## src/rtl/apb_uart_rx_if.sv

```systemverilog
// ---------------------------------------------------------------------------
// apb_uart_rx_if
// Bundles the APB slave bus of the UART receiver so the bus travels as one
// port instead of seven loose wires.
//
// Signals
//   S_PADDR    2-bit register select (0 = DATA, 1 = STATUS, 2-3 unused)
//   S_PWRITE   write strobe
//   S_PSELx    peripheral select
//   S_PENABLE  access phase
//   S_PWDATA   write data, BUS_WIDTH bits
//   S_PRDATA   read data, BUS_WIDTH bits
//   S_PREADY   transfer ready
//
// Modports
//   master     the bus initiator (testbench or bridge)
//   slave      the UART receiver
// ---------------------------------------------------------------------------
interface apb_uart_rx_if #(
   parameter int BUS_WIDTH = 16
);
   logic [1:0]           S_PADDR;
   logic                 S_PWRITE;
   logic                 S_PSELx;
   logic                 S_PENABLE;
   logic [BUS_WIDTH-1:0] S_PWDATA;
   logic [BUS_WIDTH-1:0] S_PRDATA;
   logic                 S_PREADY;

   modport master (
      output S_PADDR, S_PWRITE, S_PSELx, S_PENABLE, S_PWDATA,
      input  S_PRDATA, S_PREADY
   );

   modport slave (
      input  S_PADDR, S_PWRITE, S_PSELx, S_PENABLE, S_PWDATA,
      output S_PRDATA, S_PREADY
   );
endinterface

```

## src/rtl/apb_uart_rx.sv

```systemverilog
// ---------------------------------------------------------------------------
// apb_uart_rx
// 8N1 UART receiver with a small RX FIFO, read and controlled over APB.
//
// Ports
//   clk      sole clock, rising edge
//   reset    synchronous active-high reset
//   apb      APB slave bus (apb_uart_rx_if.slave)
//   rx_wire  asynchronous serial input, idle high
//   irq      high while the RX FIFO holds at least one byte
//
// Registers
//   addr 0 DATA   read pops the head byte (waits while FIFO is empty)
//   addr 1 STATUS [3:0] count, [4] empty, [5] full, [6] overrun,
//                 [7] frame_err, [8] busy; write 1 to bit 6/7 to clear
// ---------------------------------------------------------------------------
module apb_uart_rx #(
   parameter int BUS_WIDTH    = 16,
   parameter int CLKS_PER_BIT = 434,
   parameter int FIFO_DEPTH   = 8
) (
   input  logic          clk,
   input  logic          reset,
   apb_uart_rx_if.slave  apb,
   input  logic          rx_wire,
   output logic          irq
);

   localparam int TW = $clog2(CLKS_PER_BIT);
   localparam int PW = (FIFO_DEPTH > 1) ? $clog2(FIFO_DEPTH) : 1;
   localparam logic [TW-1:0] HALF_T = TW'(CLKS_PER_BIT / 2 - 1);
   localparam logic [TW-1:0] FULL_T = TW'(CLKS_PER_BIT - 1);
   localparam logic [PW-1:0] LAST_P = PW'(FIFO_DEPTH - 1);
   localparam logic [3:0]    DEPTH_C = 4'(FIFO_DEPTH);

   localparam logic [1:0] IDLE  = 2'd0;
   localparam logic [1:0] START = 2'd1;
   localparam logic [1:0] DATA  = 2'd2;
   localparam logic [1:0] STOP  = 2'd3;

   logic          rxMeta_q, rxSync_q;
   logic [1:0]    state_q, state_d;
   logic [TW-1:0] timer_q, timer_d;
   logic [2:0]    idx_q, idx_d;
   logic [7:0]    shift_q, shift_d;
   logic [7:0]    mem_q [FIFO_DEPTH];
   logic [PW-1:0] wrPtr_q, wrPtr_d, rdPtr_q, rdPtr_d;
   logic [3:0]    count_q, count_d;
   logic          overrun_q, overrun_d, frameErr_q, frameErr_d;

   logic pushReq, frameSet, pushDo, pop, overrunSet;
   logic empty, full, apbSel, isDataRd, isStatusRd, isStatusWr;
   logic [BUS_WIDTH-1:0] statusWord, dataWord;
   logic unusedPwdata;

   assign empty = (count_q == 4'd0);
   assign full  = (count_q == DEPTH_C);
   assign irq   = !empty;

   assign apbSel     = apb.S_PSELx & apb.S_PENABLE;
   assign isDataRd   = apbSel & !apb.S_PWRITE & (apb.S_PADDR == 2'd0);
   assign isStatusRd = apbSel & !apb.S_PWRITE & (apb.S_PADDR == 2'd1);
   assign isStatusWr = apbSel &  apb.S_PWRITE & (apb.S_PADDR == 2'd1);

   // A DATA read only completes once a byte is available, and that is the
   // cycle the head byte leaves the FIFO.
   assign pop = isDataRd & !empty;

   // A byte arriving into a full FIFO still fits if the head is leaving in
   // the same cycle; otherwise it is dropped and flagged as an overrun.
   assign pushDo     = pushReq & (!full | pop);
   assign overrunSet = pushReq & full & !pop;

   assign unusedPwdata = ^apb.S_PWDATA;

   // Two-flop synchronizer for the asynchronous serial line. Both flops
   // reset to the idle level so a reset never looks like a start bit.
   always_ff @(posedge clk) begin
      if (reset) begin
         rxMeta_q <= 1'b1;
         rxSync_q <= 1'b1;
      end else begin
         rxMeta_q <= rx_wire;
         rxSync_q <= rxMeta_q;
      end
   end

   // Receive state machine. START waits half a bit to land in the middle of
   // the start bit, so every later sample, one full bit apart, also lands
   // mid-bit. A line that is high again at that point was only a glitch.
   always_comb begin
      state_d  = state_q;
      timer_d  = timer_q;
      idx_d    = idx_q;
      shift_d  = shift_q;
      pushReq  = 1'b0;
      frameSet = 1'b0;
      case (state_q)
         IDLE: begin
            if (!rxSync_q) begin
               state_d = START;
               timer_d = '0;
            end
         end
         START: begin
            if (timer_q == HALF_T) begin
               timer_d = '0;
               idx_d   = 3'd0;
               state_d = rxSync_q ? IDLE : DATA;
            end else begin
               timer_d = timer_q + 1'b1;
            end
         end
         DATA: begin
            if (timer_q == FULL_T) begin
               timer_d = '0;
               shift_d = {rxSync_q, shift_q[7:1]};
               idx_d   = idx_q + 3'd1;
               if (idx_q == 3'd7) begin
                  state_d = STOP;
               end
            end else begin
               timer_d = timer_q + 1'b1;
            end
         end
         default: begin
            if (timer_q == FULL_T) begin
               timer_d  = '0;
               state_d  = IDLE;
               pushReq  = rxSync_q;
               frameSet = !rxSync_q;
            end else begin
               timer_d = timer_q + 1'b1;
            end
         end
      endcase
   end

   // FIFO bookkeeping and the two sticky error flags. When a flag is set
   // and cleared in the same cycle, the new error is kept.
   always_comb begin
      wrPtr_d    = wrPtr_q;
      rdPtr_d    = rdPtr_q;
      count_d    = count_q;
      overrun_d  = overrun_q;
      frameErr_d = frameErr_q;
      if (pushDo) begin
         wrPtr_d = (wrPtr_q == LAST_P) ? '0 : wrPtr_q + 1'b1;
      end
      if (pop) begin
         rdPtr_d = (rdPtr_q == LAST_P) ? '0 : rdPtr_q + 1'b1;
      end
      if (pushDo && !pop) begin
         count_d = count_q + 4'd1;
      end else if (pop && !pushDo) begin
         count_d = count_q - 4'd1;
      end
      if (isStatusWr && apb.S_PWDATA[6]) begin
         overrun_d = 1'b0;
      end
      if (isStatusWr && apb.S_PWDATA[7]) begin
         frameErr_d = 1'b0;
      end
      if (overrunSet) begin
         overrun_d = 1'b1;
      end
      if (frameSet) begin
         frameErr_d = 1'b1;
      end
   end

   // State registers. Reset drops any partially received byte and empties
   // the FIFO by rewinding both pointers.
   always_ff @(posedge clk) begin
      if (reset) begin
         state_q    <= IDLE;
         timer_q    <= '0;
         idx_q      <= 3'd0;
         shift_q    <= 8'd0;
         wrPtr_q    <= '0;
         rdPtr_q    <= '0;
         count_q    <= 4'd0;
         overrun_q  <= 1'b0;
         frameErr_q <= 1'b0;
      end else begin
         state_q    <= state_d;
         timer_q    <= timer_d;
         idx_q      <= idx_d;
         shift_q    <= shift_d;
         wrPtr_q    <= wrPtr_d;
         rdPtr_q    <= rdPtr_d;
         count_q    <= count_d;
         overrun_q  <= overrun_d;
         frameErr_q <= frameErr_d;
      end
   end

   // FIFO storage has no reset; the count alone decides what is valid.
   always_ff @(posedge clk) begin
      if (pushDo) begin
         mem_q[wrPtr_q] <= shift_q;
      end
   end

   // Read-data mux and ready. Only a DATA read can stall; every other
   // access completes in its first access-phase cycle.
   always_comb begin
      statusWord      = '0;
      statusWord[3:0] = count_q;
      statusWord[4]   = empty;
      statusWord[5]   = full;
      statusWord[6]   = overrun_q;
      statusWord[7]   = frameErr_q;
      statusWord[8]   = (state_q != IDLE);
      dataWord        = '0;
      dataWord[7:0]   = mem_q[rdPtr_q];
      apb.S_PRDATA    = '0;
      apb.S_PREADY    = isDataRd ? !empty : apbSel;
      if (pop) begin
         apb.S_PRDATA = dataWord;
      end else if (isStatusRd) begin
         apb.S_PRDATA = statusWord;
      end
   end

endmodule

```

## src/flat_wrapper.sv

```systemverilog
// flat-port wrapper written by rule: the top's interface ports become plain ports
module apb_uart_rx_flat 
#(
   parameter int BUS_WIDTH    = 16,
   parameter int CLKS_PER_BIT = 434,
   parameter int FIFO_DEPTH   = 8
)
  (clk, reset, rx_wire, irq, apb_S_PADDR, apb_S_PWRITE, apb_S_PSELx, apb_S_PENABLE, apb_S_PWDATA, apb_S_PRDATA, apb_S_PREADY);
  apb_uart_rx_if #(.BUS_WIDTH(BUS_WIDTH)) apb_i ();
  input  logic clk;
  input  logic reset;
  input  logic rx_wire;
  output logic irq;
  input wire logic [$bits(apb_i.S_PADDR)-1:0] apb_S_PADDR;
  input wire logic [$bits(apb_i.S_PWRITE)-1:0] apb_S_PWRITE;
  input wire logic [$bits(apb_i.S_PSELx)-1:0] apb_S_PSELx;
  input wire logic [$bits(apb_i.S_PENABLE)-1:0] apb_S_PENABLE;
  input wire logic [$bits(apb_i.S_PWDATA)-1:0] apb_S_PWDATA;
  output wire logic [$bits(apb_i.S_PRDATA)-1:0] apb_S_PRDATA;
  output wire logic [$bits(apb_i.S_PREADY)-1:0] apb_S_PREADY;
  assign apb_i.S_PADDR = apb_S_PADDR;
  assign apb_i.S_PWRITE = apb_S_PWRITE;
  assign apb_i.S_PSELx = apb_S_PSELx;
  assign apb_i.S_PENABLE = apb_S_PENABLE;
  assign apb_i.S_PWDATA = apb_S_PWDATA;
  assign apb_S_PRDATA = apb_i.S_PRDATA;
  assign apb_S_PREADY = apb_i.S_PREADY;
  apb_uart_rx #(.BUS_WIDTH(BUS_WIDTH), .CLKS_PER_BIT(CLKS_PER_BIT), .FIFO_DEPTH(FIFO_DEPTH)) u_core (.clk(clk), .reset(reset), .apb(apb_i), .rx_wire(rx_wire), .irq(irq));
endmodule
```

## config.mk

```make
export PLATFORM = asap7
export DESIGN_NAME = apb_uart_rx_flat
export DESIGN_NICKNAME = d
export VERILOG_FILES = /design/src/rtl/apb_uart_rx_if.sv /design/src/rtl/apb_uart_rx.sv /design/src/flat_wrapper.sv
export SDC_FILE = /design/constraint.sdc
export NUM_CORES = 1
export LEC_CHECK = 0
export ABC_AREA = 1
export BUFFER_PORTS_ARGS = -buffer_cell BUFx4_ASAP7_75t_R
export CAP_MARGIN = 20
export CORE_ASPECT_RATIO = 1.2
export CORE_MARGIN = 0.5
export CORE_UTILIZATION = 35
export CORNER = TC
export DETAILED_ROUTE_END_ITERATION = 16
export PLACE_DENSITY = 0.49
export SLEW_MARGIN = 20
export SYNTH_ARGS = -nofsm -noshare
export SYNTH_HDL_FRONTEND = slang
export SYNTH_SLANG_ARGS = --single-unit
```

## constraint.sdc

```tcl
# times in ps, capacitances in fF
create_clock -name clk -period 600 [get_ports clk]
set_input_delay 150 -clock clk [delete_from_list [all_inputs] [get_ports clk]]
set_output_delay 150 -clock clk [all_outputs]
set_load 2 [all_outputs]
```

# After elaboration in Yosys (flattened, before gate mapping)
# Memory sizes are Yosys's and may differ from the RTL's. A register that Yosys moved wholly into a read port is not among the register bits.
# Index checks and enable logic that the tools add are counted.
# word_totals
regBits,36
ramBits,64
inputBits,24
out_inout_bits,18
wordCells,98
memories,1
# mem_list
memory,depth,width,read_ports,rd_clocked_by_memory_dff,wr,line,rtl
u_core.mem_q,8,8,1,1,1,apb_uart_rx.sv:46,logic [7:0] mem_q [FIFO_DEPTH];
# classes
addsub,6
n_eq_ne,13
mux,33
bitwise,11
n_reduce_logical,23
# ops
operator,count
$mux 9,4
$mux 3,6
$pmux 9 s2,1
$mux 16,1
$mux 2,6
$mux 1,11
$and 1x1->1,10
$reduce_bool 2->1,5
$add 3x1->3 const B,3
$add 9x1->9 const B,1
$eq 3x3->1 const B,3
$eq 9x8->1 const B,1
$eq 9x9->1 const B,1
$mux 4,2
$logic_not 1->1,6
$ne 2x1->1 const B,3
$pmux 2 s3,1
$pmux 3 s2,1
$reduce_and 5->1,1
$add 4x1->4 const B,1
$eq 2x1->1 const B,2
$eq 4x4->1 const B,1
$logic_and 1x1->1,4
$logic_not 2->1,2
other kinds (9),9

# Depth between registers and ports, before layout
# Gate-level depths: netlist of the first run.
# logic_depth
word_depth,10
mapped_depth,12
depth_no_buf,12

# Worst setup path after synthesis of the first run
# Ideal clock, no wire load.
# synth_path
path_type,input port to output port
startpoint,in apb_S_PSELx
endpoint,out apb_S_PRDATA[0]
arrival_time_ps,289.3
t_required_ps,450.0
slack_ps,160.7
path_stages,7
n_path_buf,0
cell_sequence,NAND2x1 > NOR2x1 > NAND2x2 > NOR2x2 > INVx5 > AO21x1 > OAI22x1
# synth_via
elab_chain_cells,5
word_cells_on_any_way,7
cone_classes,2 x mux; 5 x bitwise
# synth_lines
element,line,rtl
start: declaration,flat_wrapper.sv:16,input wire logic [$bits(apb_i.S_PSELx)-1:0] apb_S_PSELx;
$and 1x1->1 (*),apb_uart_rx.sv:60,assign apbSel = apb.S_PSELx & apb.S_PENABLE;
$and 1x1->1 (*),"apb_uart_rx.sv:61, apb_uart_rx.sv:62",
"$and 1x1->1, on equally long branches","apb_uart_rx.sv:62, apb_uart_rx.sv:61",
$mux 9 or $and 1x1->1 (tied branches),"apb_uart_rx.sv:221, apb_uart_rx.sv:67",
$mux 16 (*),apb_uart_rx.sv:219,if (pop) begin
end: declaration,flat_wrapper.sv:19,output wire logic [$bits(apb_i.S_PRDATA)-1:0] apb_S_PRDATA;
# Every way passes the cells marked *; elsewhere a longest branch is shown, timed or not.

==> out/metrics.csv, run 1 <==
metric,value,unit
Setup Crit Path Kind,flip-flop to primary output,
Async SR Flop Fraction,0,
"Core Util, Final",0.3701,
Compound-Gate Fraction of Synth Area,0.2468,
worst hold slack,45.43,ps
gr usage total,0.07377,
total gr overflow,0,
first-pass GRT wire length,2.291,mm
"non-filler cells, final",713,
core area,213.3,um^2
Worst-Margin Slew,167.7,ps
Post-CTS Setup Bufs,0,
Worst-Skew Late Latency,67,ps
GP Congestion,0.5263,
sequential fraction of the synthesis area,0.3953,
crit-path cells,INVx1 -> BUFx3 -> AO21x1 -> AOI21x1 -> OR3x1 -> AO32x1 -> BUFx4,
Die ar.,247.6,um^2
reg2reg path depth,8,
post-synthesis simple-gate area fraction,0.2504,
CTS tree,done,
maxcap violations,0,
largest net degree at the start of global routing,34,
ANT nets after route,0,
routed via count,4687,
crit path max fanout,18,
XOR/XNOR Fraction of Synth Area,0.006525,
CTS Buf Count,9,
Root Buffer,BUFx4,
Hold Startpoint,u_core.rxMeta_q,
Design Power,0.3492,mW
status,finished clean,
"CP delay by family, top",buffers and inverters,
worst clock skew,4.835,ps
fmax,1928,MHz
type of destination of the critical path,primary output,
GR Util M3,0.1532,
R2R setup slack,225,ps
critical path startpoint category,flip-flop,
Layout area overhead,3.935,%
Final period util,0.8643,
Starting Density,0.3561,
post-synthesis adder-cell area fraction,0,
post-layout min period,518.6,ps
power density over the cells,4422,mW/mm^2
peak supply drop,1.071,mV
Clock Pin Slew Worst Setup and Hold Paths,29,ps
GR Util M4,0.01624,
ANT cells,0,
Port Buffers,20,
FILL cells,1056,
TNS Setup,0,ps
WP buf/inv,3,
largest family of logic cells by synthesized area,simple AND/OR/NAND/NOR gates,
proportion of layout cells with a drive suffix above 1,0.2084,
# IOs,42,
static leakage,76.76,nW
Worst Hold Depth,1,
number of global-route vias before repair,4484,
worst hold path type,flip-flop to flip-flop,
#FFs+latches synth,103,
Die W,14.45,um
Final #Nets,614,
R2R Path Start,u_core.count_q[1],
"Most Used Layer, Global Route",M2,
Post-CTS Resized,0,
"Arr. time, crit path",369,ps
final wirelength,1.465,mm
Avg Inst Size Synth,0.1294,um^2
CP max stage cell,DFFHQNx1,
initial detailed-routing violation count,51,
worst setup path endpoint,apb_S_PRDATA[3],
fin. max-slew vios,0,
Fin. Hold Viols,0,
DR WL/cell,2.055,um
deepest level of the CTS H-tree,3,
Slew HR,0.4760,
cts hold-fix bufs,0,
Storage cell area,30.03,um^2
Die Height,17.14,um
placed cells,697,
dpl hpwl,1.009,mm
Worst EP required,450,ps
Synth Cell Area,75.98,um^2
maximum clock path buffer count,2,
Post-Synthesis Cells,587,
vias per cell,6.574,
1st-pass router iterations,2,
M2 GRT Util,0.1715,
RSZ-0062 raised after global routing,false,
row cnt,59,
clk sink count,103,
final setup violation count,0,
area of the multi-input gates,38.27,um^2
synth unique cells,37,
DRC viols,0,
Worst path depth,7,
max incr delay on CP,57,ps
worst reg2reg endpoint,u_core.mem_q[5][7],
prevailing post-synth register cell,DFFHQNx1,
Ys Warns,1,
[how the worst min path moves through the flow]
stage | endpoint | slack (ps)
5_1_grt | u_core.rxSync_q | 46
6_report | u_core.rxSync_q | 45
4_1_cts | u_core.rxSync_q | 46
2_1_floorplan | u_core.rxSync_q | 46
3_5_place_dp | u_core.rxSync_q | 47
3_3_place_gp | u_core.rxSync_q | 47
[cells in the final DEF (no fill, tap or decap), types with 5 or more instances in the layout]
cell / netlist / layout
DFFHQNx1: 103 / 103
BUFx4: 0 / 29
OAI22x1: 7 / 7
AND2x2: 17 / 17
AND4x1: 6 / 6
AO21x2: 9 / 9
OA21x2: 33 / 33
AO21x1: 123 / 123
NOR2x1: 83 / 83
AOI21x1: 14 / 14
NAND2x1: 24 / 24
TIELOx1: 1 / 7
NOR2x2: 5 / 5
AND3x1: 33 / 33
INVx1: 48 / 48
OR3x1: 6 / 6
OAI21x1: 6 / 6
[stage by stage]
step / area, um^2 / setup WS (ps)
2_1_floorplan: 76.24 / 160.7
3_3_place_gp: 76.92 / 88.05
3_5_place_dp: 76.92 / 85.75
4_1_cts: 78.97 / 78.87
5_1_grt: 78.97 / 62.98
6_report: 78.97 / 81.43
[worst reg2reg max path, stage by stage (launching register included)]
cell and delay, ps:
DFFHQNx1 97, INVx8 21, NOR3x1 23, NAND2x2 34, INVx5 17, NOR2x2 19, AND4x1 98, NOR2x1 35
AO21x2 30
[report_power, final]
part | switching, mW | total, mW | internal, mW | leakage (nW)
Combinational | 0.00875 | 0.0148 | 0.00601 | 52.0
Sequential | 0.00171 | 0.205 | 0.203 | 22.1
Clock | 0.0699 | 0.130 | 0.0599 | 2.67
[per-layer routing]
metal,vias up,wire (um)
M1,1942,-
M2,2577,627
M3,142,745
M4,26,67
M5,0,24
M6,0,0
M7,-,0
[registers in the layout, indices dropped and copies added, names as in the netlist, named ones only]
name               cells
u_core.frameErr_q      1
u_core.timer_q         9
u_core.shift_q         8
u_core.mem_q          64
u_core.rdPtr_q         3
u_core.state_q         2
u_core.count_q         4
u_core.overrun_q       1
u_core.rxSync_q        1
u_core.rxMeta_q        1
u_core.idx_q           3
u_core.wrPtr_q         3
[synthesized netlist by cell type (all sizes together), types with 5 or more instances]
cell / number / share of area
INV: 53 / 0.034
NOR3: 5 / 0.012
NAND2: 28 / 0.035
DFFHQN: 103 / 0.40
NOR2: 88 / 0.11
AND2: 18 / 0.021
AO21: 132 / 0.15
OA21: 33 / 0.044
OAI22: 7 / 0.013
AND4: 6 / 0.0081
AOI21: 14 / 0.021
BUF: 37 / 0.067
NAND3: 5 / 0.014
OAI21: 6 / 0.0092
OR3: 7 / 0.0083
AND3: 34 / 0.041
[area by class of cell]
type / count / area share
Clock buffer: 14 / 0.02345
Timing Repair Buffer: 23 / 0.02917
Tap cell: 118 / 0.04357
Tie cell: 7 / 0.003877
Clock inverter: 2 / 0.002400
Multi-Input combinational cell: 393 / 0.4847
Inverter: 53 / 0.03250
Sequential cell: 103 / 0.3804
[cells by family (layout without fill, tap and decap cells)]
logic type,after synthesis,after routing
other,1,7
flip-flops,103,103
XOR/XNOR,3,3
AO/OA/AOI/OAI,195,195
AND/OR/NAND/NOR,195,195
buffers and inverters,90,92
(Power assumes the default switching activity.)
==> run 2: changes to the inputs <==
--- a/config.mk
+++ b/config.mk
@@ -5,7 +5,7 @@
 export SDC_FILE = /design/constraint.sdc
 export NUM_CORES = 1
 export LEC_CHECK = 0
-export ABC_AREA = 1
+export ABC_AREA = 0
 export BUFFER_PORTS_ARGS = -buffer_cell BUFx4_ASAP7_75t_R
 export CAP_MARGIN = 20
 export CORE_ASPECT_RATIO = 1.2
==> out/metrics.csv, run 2 <==
metric,value,unit,change
type of destination of the critical path,primary output,,
CTS Buf Count,9,,unchanged
Die Height,17.37,um,+1.3%
combinational group share of total power,0.023,,-0.019
prevailing post-synth register cell,DFFHQNx1,,
RSZ-0062 raised after global routing,false,,
first-pass GRT wire length,2.644,mm,+15%
Final period util,0.8759,,+0.01157
gr usage total,0.08339,,+0.009618
Post-CTS Resized,0,,unchanged
cts hold-fix bufs,0,,unchanged
worst hold path type,flip-flop to flip-flop,,
total gr overflow,0,,unchanged
Die ar.,254.3,um^2,+2.7%
critical path startpoint category,flip-flop,,
Post-Synthesis Cells,623,,+6.1%
Flop pwr share,0.591,,+0.005
1st-pass router iterations,4,,+2
M3 wire length,858,um,+15%
Async SR Flop Fraction,0,,unchanged
ANT cells,0,,unchanged
most frequent cells in the layout,"DFFHQNx1 (102), INVx1 (92), OA21x2 (64)",,
final setup violation count,0,,unchanged
Layout area overhead,5.037,%,
dpl hpwl,1.174,mm,+16%
Post-CTS Setup Bufs,0,,unchanged
CTS tree,done,,
static leakage,81.83,nW,+6.6%
Clock Pin Slew Worst Setup and Hold Paths,33,ps,+4 ps
synth cell count leaders,"DFFHQNx1 (103), INVx1 (92), OA21x2 (64)",,
Setup Crit Path Kind,flip-flop to primary output,,
GP Congestion,0.5340,,+1.5%
number of flip-flops in the largest register,64,,unchanged
core area,219.6,um^2,+2.9%
DR WL/cell,2.305,um,+12%
Internal Pwr Total,0.2619,mW,-2.5%
proportion of layout cells with a drive suffix above 1,0.2994,,+0.09095
R2R Path Start,u_core.state_q[1],,
DRC viols,0,,unchanged
reg2reg path depth,5,,-3
post-layout min period,525.5,ps,+6.943 ps
clock share of power,0.386,,+0.014
Worst-Margin Slew,219.8,ps,+52.12 ps
fin. max-slew vios,0,,unchanged
post-synth top area cell,DFFHQNx1,,
R2R setup slack,230,ps,+5 ps
Starting Density,0.3560,,about the same
routed wl M4,95,um,+42%
status,finished clean,,
Synth Cell Area,78.16,um^2,+2.9%
maximum clock path buffer count,2,,unchanged
"count leader, synth",DFFHQNx1,,
number of global-route vias before repair,5047,,+13%
Final #Nets,637,,+3.7%
WL M2,720,um,+15%
deepest level of the CTS H-tree,3,,unchanged
Port Buffers,20,,unchanged
switching share of total power,0.2370,,+0.006775
maxcap violations,0,,unchanged
worst clock skew,5.678,ps,+0.8438 ps
clk sink count,103,,unchanged
worst reg2reg endpoint,u_core.mem_q[2][7],,
Root Buffer,BUFx4,,
routed via count,5456,,+16%
# IOs,42,,unchanged
Avg Inst Size Synth,0.1255,um^2,-3.1%
final wirelength,1.701,mm,+16%
power density over the cells,4182,mW/mm^2,-5.4%
largest net degree at the start of global routing,59,,+74%
Worst EP required,450,ps,about the same
Ys Warns,1,,unchanged
vias per cell,7.393,,+12%
Synth area leaders,"DFFHQNx1 (38%), OA21x2 (8.4%), OR4x1 (7.8%), OA211x2 (6.6%), NAND2x1 (6.3%)",,
worst setup path endpoint,apb_S_PRDATA[5],,
area share of the largest cell type after synthesis,0.3843,,-0.01106
synth unique cells,34,,-8.1%
Slew HR,0.3132,,-0.1629
biggest regs,"u_core.mem_q: 64 flops, u_core.timer_q: 9 flops, u_core.shift_q: 8 flops",,
peak supply drop,1.302,mV,+22%
TNS Setup,0,ps,unchanged
Worst-Skew Late Latency,69,ps,+2 ps
sequential fraction of the synthesis area,0.3843,,-0.01106
"non-filler cells, final",738,,+3.5%
crit path max fanout,50,,+32
placed cells,722,,+3.6%
"Arr. time, crit path",376,ps,+7 ps
ANT nets after route,0,,unchanged
Die W,14.64,um,+1.3%
"commonest non-fill, non-tap cell in the layout",DFFHQNx1,,
initial detailed-routing violation count,56,,+9.8%
Top reg by flops,u_core.mem_q,,
fmax,1903,MHz,-1.3%
row cnt,60,,+1.7%
Psw,0.08136,mW,+1.2%
Fin. Hold Viols,0,,unchanged
#FFs+latches synth,103,,unchanged
Worst Hold Depth,1,,unchanged
[run 2: layer usage]
layer,vias to the layer above,GRT usage,share of wire
M1,2161,-,-
M3,230,0.1721,0.50
M2,3038,0.2011,0.42
M5,0,0.01779,0.016
M7,-,0,0
M6,0,0,0
M4,27,0.01385,0.056
[run 2: how the worst min path moves through the flow]
stage / startpoint / endpoint
after floorplan: u_core.rxMeta_q / u_core.rxSync_q
after global placement: u_core.rxMeta_q / u_core.rxSync_q
after detailed placement: u_core.rxMeta_q / u_core.rxSync_q
after CTS: u_core.rxMeta_q / u_core.rxSync_q
after global routing: u_core.rxMeta_q / u_core.rxSync_q
final: u_core.rxMeta_q / u_core.rxSync_q
[run 2: cells by family (layout without fill, tap and decap cells)]
kind of cell,after synthesis,after routing,share of synthesized area
AO/OA/AOI/OAI,149,149,0.2154
AND/OR/NAND/NOR,220,220,0.2766
buffers and inverters,142,131,0.1067
other,1,7,0.0005596
flip-flops,103,103,0.3843
XOR/XNOR,8,8,0.01641
[run 2: final cells by class]
class | instances | area, um^2
tie cells | 7 | 0.3062
multi-input cells | 377 | 39.75
clock inverters | 5 | 0.5540
fillers | 1113 | 137.5
clock buffers | 11 | 1.560
flip-flops and latches | 103 | 30.05
repair buffers | 23 | 2.362
well taps | 120 | 3.499
inverters | 92 | 4.024
[run 2: through the flow]
step                      area (um^2)  hold slack [ps]  power [mW]    util  worst slack (ps)
after floorplan                 78.43            45.68      0.2177       -             148.0
after global placement          79.99            46.00      0.2198  0.3643             81.61
after detailed placement        79.99            46.42      0.2198  0.3643             80.86
after CTS                       82.10            45.85      0.3455  0.3739             79.82
after global routing            82.10            46.59      0.3510  0.3739             63.32
final                           82.10            45.33      0.3434  0.3739             74.49
[run 2: worst max-delay path, cell delays in order, from the launching register on]
cell and delay (ps):
DFFHQNx2 73, BUFx6f 38, OA211x2 57, OR3x1 36, AND3x1 21, AO21x1 23, BUFx4 28
[run 2: power groups by stage]
| stage | sequential [mW] | combinational, mW | clock, mW |
|---|---|---|---|
| 4_1_cts | 0.203 | 0.00794 | 0.135 |
| 6_report | 0.203 | 0.00792 | 0.133 |
| 2_1_floorplan | 0.212 | 0.00604 | 0 |
| 5_1_grt | 0.203 | 0.00835 | 0.140 |
| 3_3_place_gp | 0.212 | 0.00785 | 0 |
| 3_5_place_dp | 0.212 | 0.00791 | 0 |
==> run 3: changes to the inputs <==
--- a/config.mk
+++ b/config.mk
@@ -8,12 +8,15 @@
 export ABC_AREA = 0
 export BUFFER_PORTS_ARGS = -buffer_cell BUFx4_ASAP7_75t_R
 export CAP_MARGIN = 20
+export CELL_PAD_IN_SITES_DETAIL_PLACEMENT = 1
+export CELL_PAD_IN_SITES_GLOBAL_PLACEMENT = 2
 export CORE_ASPECT_RATIO = 1.2
 export CORE_MARGIN = 0.5
 export CORE_UTILIZATION = 35
 export CORNER = TC
 export DETAILED_ROUTE_END_ITERATION = 16
-export PLACE_DENSITY = 0.49
+export PLACE_DENSITY = 0.69
+export REMOVE_ABC_BUFFERS = 1
 export SLEW_MARGIN = 20
 export SYNTH_ARGS = -nofsm -noshare
 export SYNTH_HDL_FRONTEND = slang
==> out/metrics.csv, run 3 (synthesis gave the netlist of run 2 again) <==
metric,value,unit,change
fin. max-slew vios,0,,unchanged
"CP delay by family, top",buffers and inverters,,
Clock Pin Slew Worst Setup and Hold Paths,33,ps,about the same
number of flip-flops in the largest register,64,,unchanged
status,finished clean,,
Fin. Hold Viols,0,,unchanged
deepest level of the CTS H-tree,3,,unchanged
Worst-Margin Slew,223.7,ps,+3.861 ps
routed via count,5646,,+3.5%
Design Power,0.3296,mW,-4.0%
static leakage,81.18,nW,-0.79%
row cnt,60,,unchanged
CP max stage cell,DFFHQNx2,,
Setup Crit Path Kind,flip-flop to primary output,,
Worst-Skew Late Latency,69,ps,about the same
R2R Path Start,u_core.count_q[0],,
largest net degree at the start of global routing,59,,unchanged
Die W,14.64,um,unchanged
"Arr. time, crit path",395,ps,+20 ps
Die ar.,254.3,um^2,unchanged
type of destination of the critical path,primary output,,
worst clock skew,5.021,ps,-0.6570 ps
ANT nets after route,0,,unchanged
final setup violation count,0,,unchanged
Post-CTS Resized,0,,unchanged
Worst EP required,450,ps,about the same
biggest regs,"u_core.mem_q: 64 flops, u_core.timer_q: 9 flops, u_core.shift_q: 8 flops",,
Post-CTS Setup Bufs,0,,unchanged
total gr overflow,0,,unchanged
dpl hpwl,1.214,mm,+3.4%
CTS Buf Count,9,,unchanged
final wirelength,1.815,mm,+6.7%
first-pass GRT wire length,2.761,mm,+4.4%
Die Height,17.37,um,unchanged
peak supply drop,1.381,mV,+6.0%
cts hold-fix bufs,0,,unchanged
WL M2,791,um,+9.9%
Top reg by flops,u_core.mem_q,,
Root Buffer,BUFx4,,
proportion of layout cells with a drive suffix above 1,0.3005,,+0.001132
number of global-route vias before repair,5209,,+3.2%
routed wl M4,93,um,-2.1%
worst hold path type,flip-flop to flip-flop,,
CTS tree,done,,
most frequent cells in the layout,"DFFHQNx1 (102), INVx1 (92), OA21x2 (64)",,
DRC viols,0,,unchanged
M3 wire length,900,um,+4.9%
vias per cell,7.640,,+3.3%
"non-filler cells, final",739,,+0.14%
Port Buffers,20,,unchanged
critical path startpoint category,flip-flop,,
fmax,1834,MHz,-3.6%
maxcap violations,0,,unchanged
1st-pass router iterations,3,,-1
ANT cells,0,,unchanged
Starting Density,0.3560,,unchanged
WP buf/inv,2,,unchanged
post-layout min period,545.2,ps,+19.70 ps
Final #Nets,638,,+0.16%
DR top layer,M5,,
Layout area overhead,4.608,%,
"commonest non-fill, non-tap cell in the layout",DFFHQNx1,,
crit-path cells,BUFx3 -> NAND2x1 -> OA211x2 -> OR3x1 -> AND3x1 -> AO21x1 -> BUFx4,,
clk sink count,103,,unchanged
power density over the cells,4031,mW/mm^2,-3.6%
initial detailed-routing violation count,121,,+120%
core area,219.6,um^2,unchanged
Slew HR,0.3011,,-0.01206
DR WL/cell,2.456,um,+6.6%
GP Congestion,0.5560,,+4.1%
crit path max fanout,50,,unchanged
worst setup margin,54.79,ps,-19.70 ps
# IOs,42,,unchanged
RSZ-0062 raised after global routing,false,,
Hold Startpoint,u_core.rxMeta_q,,
gr usage total,0.08726,,+0.003871
placed cells,723,,+0.14%
max incr delay on CP,63,ps,-10 ps
maximum clock path buffer count,2,,unchanged
Final period util,0.9087,,+0.03283
Place WS,78.33,ps,-2.530 ps
==> run 3: cell count changes in the layout (fill, tap and decap cells not counted) <==
cell,change
INVx8,+1
INVx3,+2
INVx6,-1
BUFx24,-1
INVx5,-1
BUFx6f,-1
BUFx3,+2
==> run 3: metal layers <==
layer,vias up,GRT usage
M1,2163,-
M2,3237,0.2107
M3,221,0.1768
M4,25,0.01606
M5,0,0.02148
M6,0,0
M7,-,0
==> run 3: cell type report <==
cell class                      instances  area [um^2]
Timing Repair Buffer                   24        2.391
Tie cell                                7       0.3062
Tap cell                              120        3.499
Fill cell                            1313        137.8
Clock buffer                           10        1.123
Sequential cell                       103        30.05
Inverter                               92        4.024
Clock inverter                          6       0.6269
Multi-Input combinational cell        377        39.75
==> run 3: metrics by stage <==
stage,TNS [ps],utilization,hold WS (ps),area [um^2]
floorplan,-1.160,-,45.68,74.11
global placement,0,0.3644,52.31,80.02
detailed placement,0,0.3644,50.83,80.02
CTS,0,0.3724,47.52,81.76
global route,0,0.3724,48.87,81.76
finish,0,0.3724,45.10,81.76
==> run 3: worst reg2reg max path, stage by stage (launching register included) <==
cell	delay, ps
DFFHQNx1	91
AND3x1	52
AND2x2	34
AO211x2	104
OR4x1	65
OA21x2	23
==> run 3: path summary, 6_finish.rpt <==
| path | to | slack (ps) | depth (start not counted) |
|---|---|---|---|
| worst max-delay path | apb_S_PRDATA[5] | 55 | 7 |
| worst min-delay path | u_core.rxSync_q | 45 | 1 |
| worst max register to register | u_core.mem_q[7][7] | 218 | 5 |
| worst min register to register | u_core.rxSync_q | 45 | 1 |
==> run 3: power breakdown <==
part           switching [mW]  total, mW  internal, mW  leakage, nW
clock network          0.0780      0.119        0.0407         2.17
registers            0.000838      0.203         0.202         22.5
logic                 0.00454    0.00806       0.00346         56.5
total                  0.0834      0.330         0.246         81.2
